$ cat config.mk
export PLATFORM = ihp-sg13g2
export DESIGN_NAME = safe_wrapper_launcher
export DESIGN_NICKNAME = d
export VERILOG_FILES = /design/src/rtl/safe_wrapper_launcher_pkg.sv /design/src/rtl/safe_wrapper_launcher.sv
export SDC_FILE = /design/constraint.sdc
export NUM_CORES = 1
export LEC_CHECK = 0
export ABC_AREA = 1
export BUFFER_PORTS_ARGS = -buffer_cell sg13g2_buf_2
export CAP_MARGIN = 20
export CELL_PAD_IN_SITES_DETAIL_PLACEMENT = 0
export CELL_PAD_IN_SITES_GLOBAL_PLACEMENT = 1
export CORE_ASPECT_RATIO = 0.8
export CORE_UTILIZATION = 44
export CTS_CLUSTER_DIAMETER = 60
export CTS_CLUSTER_SIZE = 7
export DETAILED_ROUTE_END_ITERATION = 10
export PLACE_DENSITY_LB_ADDON = 0.12
export SLEW_MARGIN = 20
export SYNTH_ARGS = -nofsm -noshare
export SYNTH_HDL_FRONTEND = slang
export SYNTH_SLANG_ARGS = --single-unit
$ cat constraint.sdc
create_clock -name clk_i -period 4.3 [get_ports clk_i]
set_clock_uncertainty 0.15 [all_clocks]
set_input_delay 0.215 -clock clk_i [delete_from_list [all_inputs] [get_ports clk_i]]
set_output_delay 0.215 -clock clk_i [all_outputs]
set_load 0.02 [all_outputs]
$ cat src/rtl/safe_wrapper_launcher_pkg.sv
// Shared types and status codes for the safe-wrapper launch initiator.
package safe_wrapper_launcher_pkg;

  typedef enum logic [2:0] {
    IDLE,
    SETUP,
    RUN,
    DRAIN,
    RESP
  } state_t;

  localparam logic [1:0] ST_OK      = 2'b00;
  localparam logic [1:0] ST_TIMEOUT = 2'b01;
  localparam logic [1:0] ST_ABORT   = 2'b10;

  typedef struct packed {
    logic [2:0]  master_core;
    logic        safe_mode;
    logic [1:0]  safe_cfg;
    logic        critical;
    logic [31:0] boot_addr;
  } launch_cfg_t;

endpackage

$ cat src/rtl/safe_wrapper_launcher.sv
// Host-side launcher: drives wrapper config, pulses a start window, waits for
// end-of-routine / timeout / abort and returns a completion record.
module safe_wrapper_launcher
  import safe_wrapper_launcher_pkg::*;
#(
  parameter int unsigned CNT_W        = 24,
  parameter int unsigned SETUP_CYCLES = 2,
  parameter int unsigned BLANK_CYCLES = 2
) (
  input  logic             clk_i,
  input  logic             rst_ni,
  input  logic             cmd_valid_i,
  output logic             cmd_ready_o,
  input  logic [2:0]       cmd_master_core_i,
  input  logic             cmd_safe_mode_i,
  input  logic [1:0]       cmd_safe_cfg_i,
  input  logic             cmd_critical_i,
  input  logic [31:0]      cmd_boot_addr_i,
  input  logic [CNT_W-1:0] cmd_timeout_i,
  input  logic             abort_i,
  output logic [2:0]       master_core_o,
  output logic             safe_mode_o,
  output logic [1:0]       safe_configuration_o,
  output logic             critical_section_o,
  output logic [31:0]      boot_addr_o,
  output logic             start_o,
  input  logic             end_sw_routine_i,
  output logic             done_valid_o,
  input  logic             done_ready_i,
  output logic [1:0]       done_status_o,
  output logic [CNT_W-1:0] done_cycles_o
);

  localparam int unsigned SW = (SETUP_CYCLES > 1) ? $clog2(SETUP_CYCLES) : 1;

  state_t            state_q, state_d;
  launch_cfg_t       cfg_q, cfg_d;
  logic [CNT_W-1:0]  timeout_q, timeout_d;
  logic [CNT_W-1:0]  run_cnt_q, run_cnt_d;
  logic [CNT_W-1:0]  cnt_inc;
  logic [SW-1:0]     setup_cnt_q, setup_cnt_d;
  logic [1:0]        status_q, status_d;
  logic [CNT_W-1:0]  cycles_q, cycles_d;
  logic              start_q;
  logic              done_valid_q;

  assign cnt_inc = (run_cnt_q == '1) ? '1 : run_cnt_q + CNT_W'(1);

  always_comb begin
    state_d     = state_q;
    cfg_d       = cfg_q;
    timeout_d   = timeout_q;
    run_cnt_d   = run_cnt_q;
    setup_cnt_d = setup_cnt_q;
    status_d    = status_q;
    cycles_d    = cycles_q;

    unique case (state_q)
      IDLE: begin
        if (cmd_valid_i) begin
          cfg_d.master_core = cmd_master_core_i;
          cfg_d.safe_mode   = cmd_safe_mode_i;
          cfg_d.safe_cfg    = cmd_safe_cfg_i;
          cfg_d.critical    = cmd_critical_i;
          cfg_d.boot_addr   = cmd_boot_addr_i;
          timeout_d         = cmd_timeout_i;
          run_cnt_d         = '0;
          setup_cnt_d       = SW'(SETUP_CYCLES - 1);
          state_d           = SETUP;
        end
      end
      SETUP: begin
        if (abort_i) begin
          status_d = ST_ABORT;
          cycles_d = '0;
          state_d  = DRAIN;
        end else if (setup_cnt_q == '0) begin
          state_d = RUN;
        end else begin
          setup_cnt_d = setup_cnt_q - SW'(1);
        end
      end
      RUN: begin
        run_cnt_d = cnt_inc;
        // Exit priority: end-of-routine beats timeout beats abort.
        if (end_sw_routine_i && (run_cnt_q >= CNT_W'(BLANK_CYCLES))) begin
          status_d = ST_OK;
          cycles_d = cnt_inc;
          state_d  = DRAIN;
        end else if ((timeout_q != '0) && (cnt_inc == timeout_q)) begin
          status_d = ST_TIMEOUT;
          cycles_d = cnt_inc;
          state_d  = DRAIN;
        end else if (abort_i) begin
          status_d = ST_ABORT;
          cycles_d = cnt_inc;
          state_d  = DRAIN;
        end
      end
      DRAIN: state_d = RESP;
      RESP: begin
        if (done_ready_i) state_d = IDLE;
      end
      default: state_d = IDLE;
    endcase
  end

  always_ff @(posedge clk_i or negedge rst_ni) begin
    if (!rst_ni) begin
      state_q      <= IDLE;
      cfg_q        <= '0;
      timeout_q    <= '0;
      run_cnt_q    <= '0;
      setup_cnt_q  <= '0;
      status_q     <= ST_OK;
      cycles_q     <= '0;
      start_q      <= 1'b0;
      done_valid_q <= 1'b0;
    end else begin
      state_q      <= state_d;
      cfg_q        <= cfg_d;
      timeout_q    <= timeout_d;
      run_cnt_q    <= run_cnt_d;
      setup_cnt_q  <= setup_cnt_d;
      status_q     <= status_d;
      cycles_q     <= cycles_d;
      // Registered from next state so start/valid align exactly with RUN/RESP.
      start_q      <= (state_d == RUN);
      done_valid_q <= (state_d == RESP);
    end
  end

  assign cmd_ready_o          = (state_q == IDLE);
  assign master_core_o        = cfg_q.master_core;
  assign safe_mode_o          = cfg_q.safe_mode;
  assign safe_configuration_o = cfg_q.safe_cfg;
  assign critical_section_o   = cfg_q.critical;
  assign boot_addr_o          = cfg_q.boot_addr;
  assign start_o              = start_q;
  assign done_valid_o         = done_valid_q;
  assign done_status_o        = status_q;
  assign done_cycles_o        = cycles_q;

endmodule

-- Word-level counts from Yosys, hierarchy flattened
Cells that the tools add are included.
- add/sub/neg operators: 2
- magnitude comparators: 1
- equal/unequal tests: 12
- mux-type cells: 24
- reductions and logical operators: 11
- operators with widths (kind ; count):
    $mux 24 ; 6
    $pmux 24 s2 ; 2
    $add 24x1->24 const B ; 1
    $eq 24x24->1 ; 1
    $eq 24x24->1 const B ; 1
    $ge 24x2->1 const B ; 1
    $reduce_bool 24->1 ; 1
    $mux 3 ; 7
    $pmux 3 s5 ; 1
    $eq 3x2->1 const B ; 3
    $eq 3x3->1 const B ; 2
    $mux 2 ; 3
    $ne 2x2->1 const B ; 3
    $reduce_and 3->1 ; 2
    $reduce_bool 2->1 ; 3
    $ne 4x4->1 const B ; 1
    $pmux 2 s2 ; 1
    $reduce_and 2->1 ; 2
    $eq 3x1->1 const B ; 1
    $logic_not 3->1 ; 1
    $mux 1 ; 3
    $logic_and 1x1->1 ; 2
    $pmux 1 s2 ; 1
    $sub 1x1->1 const B ; 1
- flip-flop bits (word level): 119
- bits of input ports: 69
- output and inout port bits: 68

-- Depth between registers and ports, before layout
Gate-level depths: netlist (run 1).
- depth in word-level cells: 8
- gate-level depth with buffers: 27
- gate-level depth less buffers: 23

-- Worst setup path after synthesis (run 1)
OpenSTA, ideal clock, no wires.
- path type: reg2reg
- start: reg run_cnt_q[1]
- end: reg cycles_q[0] (netlist: done_cycles_o[0])
- library setup time: 0.118 ns
- arrival: 2.757 ns
- slack: 1.275 ns
- stages on the path, launching flop included: 27
- path buffers: 5
- cells stage by stage: dfrbpq_1 > nand2_2 > nor3_2 > nand4_1 > nor3_2 > nand4_1 > nor3_2 > nand3_1 > nor3_2 > nand3_1 > nor3_2 > nand3_1 > buf_4 > buf_16 > buf_16 > nand3_1 > nand2_2 > nor2_2 > nand2_1 > nor2_2 > nand3_1 > nand2_2 > buf_8 > nand2_2 > buf_8 > nand2_2 > nand2_2
- word-level cells in the longest chain between the ends: 7
- elaborated cells between the ends (all ways): 13
- RTL lines (item ; RTL line ; RTL):
    start, declared ; safe_wrapper_launcher.sv:39 ; logic [CNT_W-1:0] run_cnt_q, run_cnt_d;
    start signal, assigned ; safe_wrapper_launcher.sv:123 ; run_cnt_q <= run_cnt_d;
    $add 24x1->24 / $eq 24x24->1 (equally long branches) ; safe_wrapper_launcher.sv:47 ; assign cnt_inc = (run_cnt_q == '1) ? '1 : run_cnt_q + CNT_W'(1);
    $mux 24 ; safe_wrapper_launcher.sv:47 ;
    $eq 24x24->1 ; safe_wrapper_launcher.sv:90 ; end else if ((timeout_q != '0) && (cnt_inc == timeout_q)) begin
    $logic_and 1x1->1 ; safe_wrapper_launcher.sv:90 ;
    $mux 24 ; safe_wrapper_launcher.sv:90 ;
    $mux 24 ; safe_wrapper_launcher.sv:86 ; if (end_sw_routine_i && (run_cnt_q >= CNT_W'(BLANK_CYCLES))) begin
    $pmux 24 s2 ; safe_wrapper_launcher.sv:58 ; unique case (state_q)
    end signal, assigned ; safe_wrapper_launcher.sv:126 ; cycles_q <= cycles_d;
    end, declared ; safe_wrapper_launcher.sv:43 ; logic [CNT_W-1:0] cycles_q, cycles_d;
Parallel ways exist; a longest one is shown, timed or not. The select of a mux whose other input is x is not followed.
A chain may end at the register's enable or synchronous reset.

-- Worst setup path in the final report (run 1)
- start: reg run_cnt_q[0]
- end: reg cycles_q[17] (netlist: done_cycles_o[17])
The elaborated chain is that of the path after synthesis.

==> impl_results.md, run 1 <==
* Largest net degree at the start of global routing at 17
* Ys Warns at 1
* Net Sw Power at 1112 uW
* Die Span X at 209.7 um
* Vias/cell at 5.415
* Grt ovf at 0
* Total wire length at 24110 um
* Critical Path AT at 3.89 ns
* Synth area leaders: dfrbpq_1 54%, nand2_1 8.3%, mux2_1 8.3%
* DR WL/cell at 26.52 um
* Cell with the most instances after synthesis: nand2_1
* Delay-heaviest family, CP: simple AND/OR/NAND/NOR gates
* P&R area growth vs syn at 36.47%
* CTS clock-pin slew for the worst setup and hold paths at 0.03 ns
* Sequential share of power at 44.9%
* DRC at 0
* Pre-CTS setup slack at 0.4640 ns
* H-tree level count at 5
* XOR/XNOR share of the synthesized area at 3.243%
* Largest area contributor in the netlist: dfrbpq_1
* Clock insertion delay at the later pin of the skew report at 0.36 ns
* RePlAce Congestion at 0.5430
* Clk pwr share at 33.0%
* CP Class: flip-flop to flip-flop
* Most used cell, CP: nor3_2
* Setup tns final at 0 ns
* CTS root buffer: buf_8
* Sw Ratio at 23.88%
* Number of nets with antenna violations after routing at 0
* Total GRT Usage at 8.847%
* Register area share after synthesis at 53.82%
* Layout Nets at 970
* Internal cell power at 3543 uW
* TritonCTS clock tree: built
* Tap cell count at 0
* Metal3 routed WL at 11660 um
* Netlist cell types at 28
* Final Cycle Share at 88.14%
* Worst hold path class: input pin to flip-flop
* Slew @ Worst Pin at 0.3201 ns
* First-pass GRT wire length at 36920 um
* Metal4 routed WL at 244 um
* Mapped Nets at 691
* Metal2 WL at 12210 um
* Compound-gate portion of the synthesized area at 5.286%
* CTS Buf Count at 49
* Max-fanout violation count at 1
* Max cap viols at 0
* Chip height at 174.8 um
* Resize count post-CTS at 0
* Number of global-route vias before repair at 5408
* Final setup vio count at 0
* N_diodes at 0
* Share of cells above drive strength 1 at 27.50%
* CTS sink count at 118
* Fin. max-slew vios at 0
* Pre-antenna DRT Iters at 4
* Final Hold Viols at 0
* Effective utilization at floorplan at 45.30%
* Peak fanout along the critical path at 8
* Fin crit period at 3.790 ns
* RSZ-0062 raised after global routing: no
* Die area at 0.03664 mm^2
* Worst Setup Start Kind: flip-flop
* Fmax at 263.9 MHz
* Post-Syn Area per Cell at 17.27 um^2
* Detailed Route Iter0 Violations at 218
* Main combinational cell family by area after synthesis: simple AND/OR/NAND/NOR gates
* Dpl hpwl at 18410 um
* IO Port Bufs at 136
* Initial antenna violation count at 0
* Comb pwr share at 22.1%
* Slew headroom at 87.23%
* Leakage dissipation at 0.6922 uW
* Mapped Area at 0.01074 mm^2
* Max Buffers Root-to-Sink at 3
* VDD IR max at 5249 uV
* Top cell type's share of synthesized area at 53.82%
* Proportion of synthesized area in mux cells at 8.277%
* Ports at 137
* Core ar. at 0.02371 mm^2
* Buf+Inv Stages, Crit Path at 6
* Rows at 36
* Seq cells post-synth at 118
* Largest stage delay, worst path at 0.27 ns
* Failing checks: fanout limit
* Data required time of the worst path at 4.40 ns
* Synth cell count leaders: 123 x nand2_1, 118 x dfrbpq_1, 51 x inv_1
* Outcome: finished with violations
* Final WS setup at 0.5101 ns
* Endpoint class of the critical path: flip-flop
* Simple-gate share of the synthesized area at 23.60%
* P per Cell Area at 317.6 mW/mm^2
* Post-Syn Instances at 622
* Vias at 4922
* Crit path max-delay cell type: nand3_1
* Synth Flop Type: dfrbpq_1
## cells by family (layout without fill, tap and decap cells)
| family | Yosys count | count (layout) |
|---|---|---|
| simple gates | 293 | 293 |
| flops | 118 | 118 |
| buf+inv | 77 | 364 |
| compound gates | 61 | 61 |
| mux | 49 | 49 |
| xor+xnor | 24 | 24 |
## layout by cell type (no fill, tap or decap), drive strengths merged
cell type      n
buf          235
nand2        173
dfrbpq       118
dlygate4sd3   67
inv           62
mux2          49
o21ai         44
nor2          43
nand2b        33
xnor2         21
nand3         20
a21oi         12
nor3          11
nand4          9
xor2           3
a21o           3
a22oi          2
nor4           1
and2           1
nand3b         1
nor2b          1
## sequential cells by signal, summed over array words and instances, names as in the netlist
signal,count
done_valid_o,1
start_o,1
run_cnt_q,24
state_q,2
setup_cnt_q,1
safe_configuration_o,2
boot_addr_o,32
done_cycles_o,24
critical_section_o,1
done_status_o,2
timeout_q,24
master_core_o,3
safe_mode_o,1
## tightest hold or removal path: cells and delay by family
family                 cells  cell delay, ns
buffers and inverters      1            0.06
AOI/OAI and AO/OA          1            0.10
and+or+nand+nor            4            0.22
## stage by stage
step	hold slack (ns)	util (%)	total power, uW	instances	instance area, um^2
after floorplan	0.1322	-	2743	622	10740
after global placement	0.1282	50.57	3085	781	11990
after detailed placement	0.1281	50.57	3099	781	11990
final	0.1203	61.82	4656	909	14660
after CTS	0.1181	61.75	4680	907	14640
after global routing	0.1534	61.82	4859	909	14660
## path summary, 6_finish.rpt
| kind | cells past startpoint | from | slack [ns] | end |
|---|---|---|---|---|
| min reg2reg | 2 | done_cycles_o[1] | 0.13 | done_cycles_o[1] |
| max | 27 | run_cnt_q[0] | 0.51 | done_cycles_o[17] |
| min in group asynchronous | 2 | rst_ni | 0.29 | safe_configuration_o[0] |
| max in group asynchronous | 6 | rst_ni | 2.74 | run_cnt_q[13] |
| min | 6 | end_sw_routine_i | 0.12 | done_status_o[0] |
| max reg2reg | 27 | run_cnt_q[0] | 0.51 | done_cycles_o[17] |
## repair_timing
| action | in CTS | in global routing |
|---|---|---|
| hold buffers | 67 | 0 |
| hold endpoints to repair | 70 | 0 |
| setup endpoints to repair | 0 | 16 |
| setup buffers | 0 | 2 |
## layout make-up
class | instances | area (um^2)
clock buffers | 49 | 1504
inverters | 52 | 284.9
repair buffers | 253 | 2694
flip-flops and latches | 118 | 5781
clock inverters | 10 | 54.43
multi-input cells | 427 | 4340
fillers | 1190 | 9052
## metal layers
metal	part of all wire, %	global-route usage, %	up-vias
Metal4	1.0	0	0
Metal1	-	-	2661
Metal5	0	0	-
Metal3	48	15.44	50
Metal2	51	20.43	2211
## power by group through the flow
stage / clock network [uW] / logic, uW / registers (uW)
after floorplan: 0 / 565 / 2180
after global placement: 0 / 990 / 2090
after detailed placement: 0 / 997 / 2100
after CTS: 1550 / 1030 / 2090
after global routing: 1610 / 1120 / 2130
final: 1540 / 1030 / 2090
Power figures use the tool's default switching activity.
==> inputs of run 2 (changes only) <==
PLACE_DENSITY = 0.93   (was unset)
PLACE_DENSITY_LB_ADDON = unset   (was 0.12)
==> impl_results.md, run 2 (synthesized netlist as in run 1, its figures left out) <==
* Outcome: finished with violations
* Failing checks: fanout limit
* Worst r2r src: run_cnt_q[1]
* Core ar. at 0.02371 mm^2
* Total wire length at 24590 um
* Final setup vio count at 0
* Final Hold Viols at 0
* First-pass GRT wire length at 37260 um
* Effective utilization at floorplan at 45.30%
* Largest register FFs at 32
* TritonCTS clock tree: built
* Largest stage delay, worst path at 0.30 ns
* RePlAce Congestion at 0.5501
* Dpl hpwl at 17650 um
* DR WL/cell at 26.99 um
* VDD IR max at 4269 uV
* R2R cell count at 27
* Fin. max-slew vios at 0
* R2R setup slack at 0.47 ns
* Critical Path AT at 3.92 ns
* IO Port Bufs at 136
* FF-to-FF End: done_cycles_o[16]
* Slew @ Worst Pin at 0.2890 ns
* Delay-heaviest family, CP: simple AND/OR/NAND/NOR gates
* Hold endpoint: done_status_o[0]
* Clock insertion delay at the later pin of the skew report at 0.36 ns
* N_diodes at 0
* Final Cycle Share at 89.07%
* H-tree level count at 5
* Leakage dissipation at 0.6956 uW
* Buf+Inv Stages, Crit Path at 5
* P&R area growth vs syn at 36.64%
* Total GRT Usage at 8.955%
* Max-fanout violation count at 1
* Max cap viols at 0
* Worst Setup Start Kind: flip-flop
* CTS sink count at 118
* Internal cell power at 3542 uW
* Rows at 36
* Hold_sp: end_sw_routine_i
* Fin crit period at 3.830 ns
* Slew headroom at 88.47%
* CTS Buf Count at 49
* CTS clock-pin slew for the worst setup and hold paths at 0.02 ns
* Layout Nets at 972
* Core Util, Final at 61.90%
* Fmax at 261.1 MHz
* Worst hold path class: input pin to flip-flop
* Final WS setup at 0.4698 ns
* Resize count post-CTS at 0
* Vias/cell at 5.527
* Crit path max-delay cell type: nand4_1
* Pre-antenna DRT Iters at 4
* Max Buffers Root-to-Sink at 3
* Sw Ratio at 24.22%
* Worst hold slack at 0.07418 ns
* Peak fanout along the critical path at 8
* Number of nets with antenna violations after routing at 0
* Comb pwr share at 22.3%
* Die area at 0.03664 mm^2
* Hold path depth at 6
* Vias at 5035
* Data required time of the worst path at 4.39 ns
* Clk pwr share at 33.0%
* CTS root buffer: buf_8
* Grt ovf at 0
* Most frequent cells in the layout: 136 x buf_2, 123 x nand2_1, 118 x dfrbpq_1
* Share of cells above drive strength 1 at 27.33%
* Tap cell count at 0
* Pre-CTS setup slack at 0.3396 ns
* Die Span X at 209.7 um
* Largest net degree at the start of global routing at 17
* Chip height at 174.8 um
* Sequential share of power at 44.7%
* DRC at 0
* P per Cell Area at 318.6 mW/mm^2
* Number of global-route vias before repair at 5426
* CP Class: flip-flop to flip-flop
* Ports at 137
* Setup tns final at 0 ns
* Initial antenna violation count at 0
* Endpoint class of the critical path: flip-flop
* Detailed Route Iter0 Violations at 247
* Net Sw Power at 1132 uW
* Most common cell after layout, fill and taps aside: buf_2
* Tot Pwr at 4675 uW
* RSZ-0062 raised after global routing: no
-- run 2: changes by cell type in the layout (fill, tap and decap cells not counted) --
cell	before	now
buf_1	48	51
buf_2	138	136
buf_4	0	1
-- run 2: metrics by stage --
| step | area, um^2 | std cells |
|---|---|---|
| floorplan | 10740 | 622 |
| global placement | 11990 | 781 |
| detailed placement | 11990 | 781 |
| CTS | 14640 | 907 |
| global route | 14680 | 911 |
| finish | 14680 | 911 |
-- run 2: how the worst max path moves through the flow --
stage	from	end	slack, ns	depth (start not counted)
after floorplan	run_cnt_q[1]	done_cycles_o[0]	1.27	26
after global placement	run_cnt_q[1]	done_cycles_o[19]	0.61	26
after detailed placement	run_cnt_q[1]	done_cycles_o[19]	0.34	26
after CTS	run_cnt_q[1]	done_cycles_o[16]	0.32	26
after global routing	run_cnt_q[0]	done_cycles_o[16]	0.14	27
final	run_cnt_q[1]	done_cycles_o[16]	0.47	27
-- run 2: repair_timing --
| action | 4_1_cts | 5_1_grt |
|---|---|---|
| hold buffers | 67 | 0 |
| setup endpoints to repair | 0 | 20 |
| setup buffers | 0 | 4 |
| endpoints found under the hold margin | 70 | 0 |
-- run 2: metal layers --
layer	wire length [um]	share of wire [%]	global-route usage [%]
Metal4	592	2.4	0.1822
Metal2	12650	51	21.24
Metal3	11350	46	15.07
Metal5	0	0	0
-- run 2: cell type report --
cell class | count | area (um^2)
inverter | 52 | 284.9
timing repair buffer | 255 | 2713
multi-input combinational | 427 | 4340
sequential | 118 | 5781
clock buffer | 49 | 1504
clock inverter | 10 | 54.43
fill | 1170 | 9034
-- run 2: power by group through the flow --
stage | logic [uW] | registers, uW | clock network, uW
floorplan | 565 | 2180 | 0
CTS | 1030 | 2090 | 1550
global route | 1130 | 2120 | 1610
finish | 1040 | 2090 | 1540
global placement | 973 | 2090 | 0
detailed placement | 984 | 2100 | 0
-- run 2: worst register-to-register path, stage by stage, from the launching register on --
cell	delay [ns]
dfrbpq_1	0.22
nand2_2	0.09
nor3_2	0.15
nand4_1	0.30
nor3_2	0.18
nand4_1	0.20
nor3_2	0.19
nand3_1	0.19
nor3_2	0.13
nand3_1	0.14
nor3_2	0.14
nand3_1	0.12
buf_4	0.11
buf_1	0.13
buf_1	0.15
buf_1	0.11
nand2_1	0.07
nand2_1	0.06
nand2_1	0.05
nor2_2	0.04
nand2_1	0.05
nor2_2	0.04
nand3_1	0.06
nand2_2	0.13
nand2_2	0.15
buf_1	0.25
nand2_2	0.10
nand2_2	0.04
==> inputs of run 3 (changes only) <==
CAP_MARGIN = 15   (was 20)
CORE_UTILIZATION = 45   (was 44)
CTS_BUF_LIST = sg13g2_buf_8   (was unset)
MAX_ROUTING_LAYER = Metal4   (was unset)
PLACE_DENSITY = 0.95   (was 0.93)
==> impl_results.md, run 3 (synthesized netlist as in run 1, its figures left out) <==
* Outcome: finished with violations
* Failing checks: fanout limit
* Hold path depth at 3
* Final instance area at 0.01432 mm^2
* Grt ovf at 0
* Final setup vio count at 0
* Dpl hpwl at 17210 um
* Detailed Route Iter0 Violations at 304
* First-pass GRT wire length at 38320 um
* DR WL/cell at 27.38 um
* Total wire length at 24980 um
* Worst hold path class: input pin to flip-flop
* Slew headroom at 88.68%
* VDD IR max at 7762 uV
* Ports at 137
* Most used cell, CP: nand2_2
* Setup tns final at 0 ns
* Largest net degree at the start of global routing at 17
* RePlAce Congestion at 0.7582
* Effective utilization at floorplan at 45.81%
* Number of nets with antenna violations after routing at 0
* Buf+Inv Stages, Crit Path at 3
* RSZ-0062 raised after global routing: no
* Data required time of the worst path at 4.32 ns
* Max cap viols at 0
* Die Span X at 207.7 um
* IO Port Bufs at 136
* P&R area growth vs syn at 33.31%
* Inst Count DP at 785
* DRC at 0
* Fmax at 257.9 MHz
* Slew @ Worst Pin at 0.2838 ns
* Die area at 0.03598 mm^2
* TritonCTS clock tree: built
* Number of global-route vias before repair at 5497
* CTS clock-pin slew for the worst setup and hold paths at 0.02 ns
* Most frequent cells in the layout: 136 x buf_2, 123 x nand2_1, 118 x dfrbpq_1
* N_diodes at 0
* P per Cell Area at 305.5 mW/mm^2
* CP Class: flip-flop to flip-flop
* Tap cell count at 0
* Rows at 36
* Final Cycle Share at 90.17%
* CTS root buffer: buf_8
* Vias at 5071
* Largest register FFs at 32
* Endpoint class of the critical path: flip-flop
* Max-fanout violation count at 1
* Final WS setup at 0.4229 ns
* Crit path depth at 24
* Pre-CTS setup slack at 0.4597 ns
* Max Buffers Root-to-Sink at 3
* Fin crit period at 3.877 ns
* Share of cells above drive strength 1 at 27.19%
* Fin cells at 912
* Resize count post-CTS at 0
* Pre-antenna DRT Iters at 4
* Most common cell after layout, fill and taps aside: buf_2
* Fin. max-slew vios at 0
* H-tree level count at 5
* CTS sink count at 118
* Final Hold Viols at 0
* Peak fanout along the critical path at 8
* Initial antenna violation count at 0
* Clock insertion delay at the later pin of the skew report at 0.30 ns
* Leakage dissipation at 0.6917 uW
* Delay-heaviest family, CP: simple AND/OR/NAND/NOR gates
* R2R cell count at 24
* Total GRT Usage at 12.89%
* Crit path max-delay cell type: nand4_1
* Largest stage delay, worst path at 0.31 ns
* CTS Buf Count at 49
* Critical Path AT at 3.90 ns
* Vias/cell at 5.560
* Placed instance area at 0.01202 mm^2
* Core ar. at 0.02345 mm^2
* Layout Nets at 973
* Worst Setup Start Kind: flip-flop
* Chip height at 173.2 um
* Worst-path cell chain: nand2_2 > nor3_2 > nand4_1 > nor3_2 > nand4_1 > nor3_2 > nand3_1 > nor3_2 > nand3_1 > nor3_2 > nand3_1 > buf_1 > buf_1 > nand3_1 > nand2_2 > nor2_2 > nand2_1 > nor2_1 > nand3_1 > nand2_2 > nand2_2 > buf_1 > nand2_2 > nand2_2
run 3: cell count changes in the layout (fill, tap and decap cells not counted), sizes merged:
| cell | previous run | this run |
|---|---|---|
| buf | 237 | 239 |
| dlygate4sd3 | 67 | 66 |
run 3: power by group:
part | switching [uW] | internal, uW
registers | 147 | 1950
clock network | 389 | 838
logic | 563 | 484
run 3: cell type report:
cell class                      instances  area, um^2
Multi-Input combinational cell        427        4340
Timing Repair Buffer                  256        2703
Fill cell                            1173        9130
Clock inverter                         10       54.43
Inverter                               52       284.9
Clock buffer                           49        1156
Sequential cell                       118        5781
run 3: tightest hold or removal path, stage by stage:
cell and delay, ns:
buf_2 0.06, nand2_1 0.07, a21o_1 0.11
run 3: what timing repair did:
item,CTS,global route
hold buffers,66,0
endpoints found under the hold margin,68,0
setup buffers,0,2
setup endpoints to repair,0,16
run 3: metrics by stage:
stage | hold WS (ns) | utilization, % | power, uW
6_report | 0.06875 | 61.06 | 4375
5_1_grt | 0.06485 | 61.06 | 4570
4_1_cts | 0.05338 | 61.00 | 4345
3_5_place_dp | 0.1291 | 51.25 | 3081
3_3_place_gp | 0.1265 | 51.25 | 3069
2_1_floorplan | 0.1322 | - | 2743
run 3: final timing paths:
kind	from	end	slack, ns
setup / recovery	run_cnt_q[1]	done_cycles_o[20]	0.42
hold / removal	cmd_valid_i	run_cnt_q[23]	0.07
setup reg to reg	run_cnt_q[1]	done_cycles_o[20]	0.42
hold reg to reg	done_cycles_o[23]	done_cycles_o[23]	0.13
max in group asynchronous	rst_ni	done_cycles_o[16]	2.52
min in group asynchronous	rst_ni	boot_addr_o[12]	0.36
run 3: per-layer routing:
layer	GRT usage (%)	routed length [um]	vias up
Metal5	-	0	-
Metal2	21.35	12260	2315
Metal1	-	-	2667
Metal4	0.3358	837	0
Metal3	16.19	11870	89
